==> src/rtl/io_input_cond.sv <==
// io_input_cond: synchronise, debounce and edge-detect board inputs, and derive a stretched system reset
// Ports: clk_i/rst_i clock and synchronous active-high reset; raw_i asynchronous switch/key inputs;
//   level_o debounced levels; rise_o/fall_o one-cycle debounced edge pulses; any_edge_o OR of all pulses;
//   sys_rst_o registered downstream reset (rst_i or long press of RST_CH, stretched by RST_STRETCH cycles).
module io_input_cond #(
  parameter int                NUM_CH      = 22,
  parameter int                SYNC_STAGES = 2,
  parameter int unsigned       DB_CYCLES   = 32'h500000,
  parameter logic [NUM_CH-1:0] INIT_VAL    = '0,
  parameter int                RST_CH      = 17,
  parameter int unsigned       RST_HOLD    = 32'h500000,
  parameter int unsigned       RST_STRETCH = 16
) (
  input  logic              clk_i,
  input  logic              rst_i,
  input  logic [NUM_CH-1:0] raw_i,
  output logic [NUM_CH-1:0] level_o,
  output logic [NUM_CH-1:0] rise_o,
  output logic [NUM_CH-1:0] fall_o,
  output logic              any_edge_o,
  output logic              sys_rst_o
);
  localparam int CW = $clog2(DB_CYCLES + 1);
  localparam int HW = RST_HOLD < 1 ? 1 : $clog2(RST_HOLD + 1);
  localparam int SW = RST_STRETCH < 1 ? 1 : $clog2(RST_STRETCH + 1);
  localparam logic [CW-1:0] DB_LAST  = CW'(DB_CYCLES - 1);
  localparam logic [HW-1:0] HOLD_MAX = HW'(RST_HOLD);
  localparam logic [SW-1:0] ST_INIT  = SW'(RST_STRETCH);
  logic [NUM_CH-1:0] sync [SYNC_STAGES];
  logic [CW-1:0]     cnt [NUM_CH];
  logic [NUM_CH-1:0] synced, acc;
  logic [HW-1:0]     hold;
  logic [SW-1:0]     stretch;
  logic              cause;
  assign synced = sync[SYNC_STAGES-1];
  // acc marks channels whose new level has persisted long enough to be accepted this cycle
  always_comb begin
    acc = '0;
    for (int c = 0; c < NUM_CH; c++) acc[c] = (synced[c] != level_o[c]) && (cnt[c] == DB_LAST);
  end
  always_ff @(posedge clk_i) begin
    if (rst_i) begin
      for (int k = 0; k < SYNC_STAGES; k++) sync[k] <= INIT_VAL;
      for (int c = 0; c < NUM_CH; c++) cnt[c] <= '0;
      level_o    <= INIT_VAL;
      rise_o     <= '0;
      fall_o     <= '0;
      any_edge_o <= 1'b0;
    end else begin
      sync[0] <= raw_i;
      for (int k = 1; k < SYNC_STAGES; k++) sync[k] <= sync[k-1];
      for (int c = 0; c < NUM_CH; c++) cnt[c] <= (synced[c] == level_o[c] || acc[c]) ? '0 : cnt[c] + CW'(1);
      level_o    <= (level_o & ~acc) | (synced & acc);
      rise_o     <= acc & synced;
      fall_o     <= acc & ~synced;
      any_edge_o <= |acc;
    end
  end
  // hold keeps counting through its own sys_rst_o; only rst_i or a released RST_CH clears it
  assign cause = rst_i || (hold == HOLD_MAX);
  always_ff @(posedge clk_i) begin
    hold      <= (rst_i || !level_o[RST_CH]) ? '0 : (hold == HOLD_MAX) ? hold : hold + HW'(1);
    stretch   <= cause ? ST_INIT : stretch - SW'(stretch != '0);
    sys_rst_o <= cause || (stretch != '0);
  end
endmodule
==> config.mk <==
export PLATFORM = asap7
export DESIGN_NAME = io_input_cond
export DESIGN_NICKNAME = d
export VERILOG_FILES = /design/src/rtl/io_input_cond.sv
export SDC_FILE = /design/constraint.sdc
export NUM_CORES = 1
export LEC_CHECK = 0
export ABC_AREA = 1
export BUFFER_PORTS_ARGS = -buffer_cell BUFx4_ASAP7_75t_R
export CORE_AREA = 1.2 1.2 33.7 33.9
export CORNER = TC
export CTS_BUF_LIST = BUFx8_ASAP7_75t_R
export DETAILED_ROUTE_END_ITERATION = 8
export DIE_AREA = 0 0 34.9 35.1
export GPL_ROUTABILITY_DRIVEN = 0
export PLACE_DENSITY_LB_ADDON = 0.08
export SYNTH_ARGS = -nofsm -noshare
export SYNTH_HDL_FRONTEND = slang
export SYNTH_SLANG_ARGS = --single-unit
==> constraint.sdc <==
# times in ps, capacitances in fF
create_clock -name clk_i -period 348 [get_ports clk_i]
set_input_delay 34.8 -clock clk_i [delete_from_list [all_inputs] [get_ports clk_i]]
set_output_delay 34.8 -clock clk_i [all_outputs]
set_load 2 [all_outputs]
==> impl_metrics.csv <==
group,metric,value,unit
hold_path,hp-start,"rst_i",
die,rows,120,
placement,portBuffers,91,
routing,routed_wl,6600,um
timing,final_hold_viol_count,0,
clocking,cts_tree,"done",
timing,period_share,0.953,
global_routing,grt_first_pass_wirelength,11100,um
global_routing,grt_max_degree,34,
setup_path,arrival,412,ps
final_layout,utilization,0.441,
timing,worst_slack,16.3,ps
routing,antenna_left,0,
setup_path,rr_startpoint,"cnt[0][138]",
setup_path,r2r_cells,10,
yosys,postSynthCellCount,3270,
routing,drc,0,
routing,wl_per_cell,1.70,um
die,core,1050,um2
hold_path,holdCritPathClass,"in -> reg",
power,power.static_leakage,409,nW
timing,fin_setup_tns,0,ps
setup_path,crit_required,428,ps
die,num_io_pins,92,
clocking,cts_sinks,646,
placement,place_ws,14.0,ps
setup_path,cp_max_fo,9,
global_routing,grt_usage,0.0651,
hold_path,holdPathEnd,"sync[0][29]",
clocking,cts_setup_buffers,0,
timing,rsz0062_at_grt,"no",
flow_run,maxCapViolCount,0,
final_layout,fillers,5135,
final_layout,area_delta_synth_final,10.8,%
placement,hpwlAfterDp,4700,um
hold_path,hold_depth,4,
run_status,status,"finished clean",
power,p_per_area,9150,nW/um2
yosys,synth.avg_cell_area,0.128,um2
final_layout,n_antenna_cell,0,
setup_path,start_kind,"register",
setup_path,path_class,"reg -> reg",
routing,dr.pass1.iters,4,
power,irDropWorstVdd,0.00410,V
timing,tightestPinTransition,104,ps
timing,slew_viol_final,0,
clocking,path_clk_slew,15,ps
yosys,yosysSeqAreaShare,0.450,
final_layout,fin_nets,3539,
setup_path,r2r_setup_slack,16,ps
final_layout,layout_commonest_cell,"DFFHQNx1",
yosys,syn_area,419,um2
global_routing,overflow,0,
routing,drt_iter0_markers,443,
clocking,clk_latency,93,ps
clocking,cts_buffers,82,
yosys,ys_types,37,
timing,min_period,332,ps
yosys,synth_nets,3294,
timing,clock_skew,6.22,ps
timing,slew-limit-headroom,0.676,
routing,vias_per_cell,6.48,
global_routing,grt_pass1_vias,25100,
clocking,cts_root_buf,"BUFx8",
routing,dr_total_vias,25100,
die,die_width,34.9,um
clocking,cts-resized-gates,0,
die,die_area,1220,um2
yosys,synth-seq-cells,646,
clocking,cts-hold-fix-buffers,68,
die,die_h,35.1,um
die,start_util,0.398,
setup_path,worst_r2r_endpoint,"cnt[0][150]",
final_layout,final_cell_mix,"DFFHQNx1 (646), INVx1 (477), NOR2x1 (472), AND3x1 (400), NAND2x1 (380)",
timing,setup_viol,0,
final_layout,drive_above_1_share,0.205,
yosys,ys_warn_count,2,
clocking,clk_path_buf_depth,3,
timing,fmax,3.01,GHz
setup_path,worstSetupEndpointType,"register",
clocking,h-tree-depth,3,
==> worst max path at each step <==
stage | start | endpoint | slack [ps] | cells after the start
after floorplan | cnt[0][207] | cnt[0][222] | 28 | 10
after global placement | cnt[0][138] | cnt[0][156] | 21 | 10
after detailed placement | cnt[0][138] | cnt[0][150] | 14 | 10
after CTS | cnt[0][138] | cnt[0][150] | 18 | 10
after global routing | cnt[0][138] | cnt[0][150] | 5 | 10
final | cnt[0][138] | cnt[0][150] | 16 | 10
==> cell usage after synthesis, drive strengths merged <==
cell type  number  area, um2
AND3          400       35.0
AOI22           1      0.146
XOR2           40       6.42
OR3            93       8.14
INV           461       20.4
XNOR2          44       7.06
OAI21          52       6.07
AOI211          4      0.700
OR4            23       2.36
AND2          146       12.9
AO21          119       10.4
AND5           12       1.40
OR2            18       1.57
OR5             1      0.117
AO31            1      0.233
OA211          14       1.63
NOR2          494       44.5
DFFHQN        646        188
NAND3          27       4.72
NAND2         405       36.9
NOR3           39       6.25
OA21           71       7.25
OAI22           2      0.292
AOI21          66       7.70
BUF            53       4.51
AND4           38       3.91
==> sequential cells by signal, summed over array words and instances, names as in the netlist <==
name,count
sync,44
sys_rst_o,1
any_edge_o,1
rise_o,22
cnt,506
fall_o,22
level_o,22
stretch,5
hold,23
==> cell families (layout without fill, tap and decap cells) <==
kind of cell / count (synthesis) / count (layout) / synth area share
simple gates: 1696 / 1696 / 0.377
flops: 646 / 646 / 0.450
buf+inv: 514 / 822 / 0.0594
compound gates: 330 / 330 / 0.0822
xor+xnor: 84 / 84 / 0.0322
==> layer usage <==
layer,global-route usage,vias up,wire (um)
M1,-,10900,-
M2,0.150,13500,2890
M3,0.135,568,3220
M4,0.0168,157,304
M5,0.0151,0,191
M6,0,0,0
M7,0,-,0
==> worst max-delay path: stages, from the launching register on <==
cell and delay [ps]:
DFFHQNx1 65, NOR2x2 28, NAND2x2 27, NOR2x1 30, NAND2x2 33, NOR2x2 24, INVx3 20, NAND2x1 14
BUFx3 32, AO21x1 29, NOR2x1 11
==> power by group <==
part,switching [mW],internal (mW),total (mW)
sequential,0.0128,2.23,2.24
combinational,0.0542,0.0509,0.105
clock,0.797,1.10,1.90
==> layout make-up <==
cell class / count / area [um2] / area share
clock buffers: 112 / 19.6 / 0.0422
flip-flops and latches: 646 / 188 / 0.406
repair buffers: 214 / 19.5 / 0.0421
well taps: 301 / 8.78 / 0.0189
multi-input cells: 2110 / 206 / 0.443
clock inverters: 35 / 1.74 / 0.00374
inverters: 461 / 20.4 / 0.0439
==> through the flow <==
stage | cells | instance area [um2] | hold WS, ps | power [mW]
2_1_floorplan | 3270 | 419 | 41.8 | 2.38
3_3_place_gp | 3664 | 438 | 49.0 | 2.40
3_5_place_dp | 3664 | 438 | 49.3 | 2.40
4_1_cts | 3879 | 464 | 5.89 | 4.29
5_1_grt | 3879 | 464 | 8.85 | 4.37
6_report | 3879 | 464 | 15.1 | 4.24
Power figures use the tool's default switching activity.
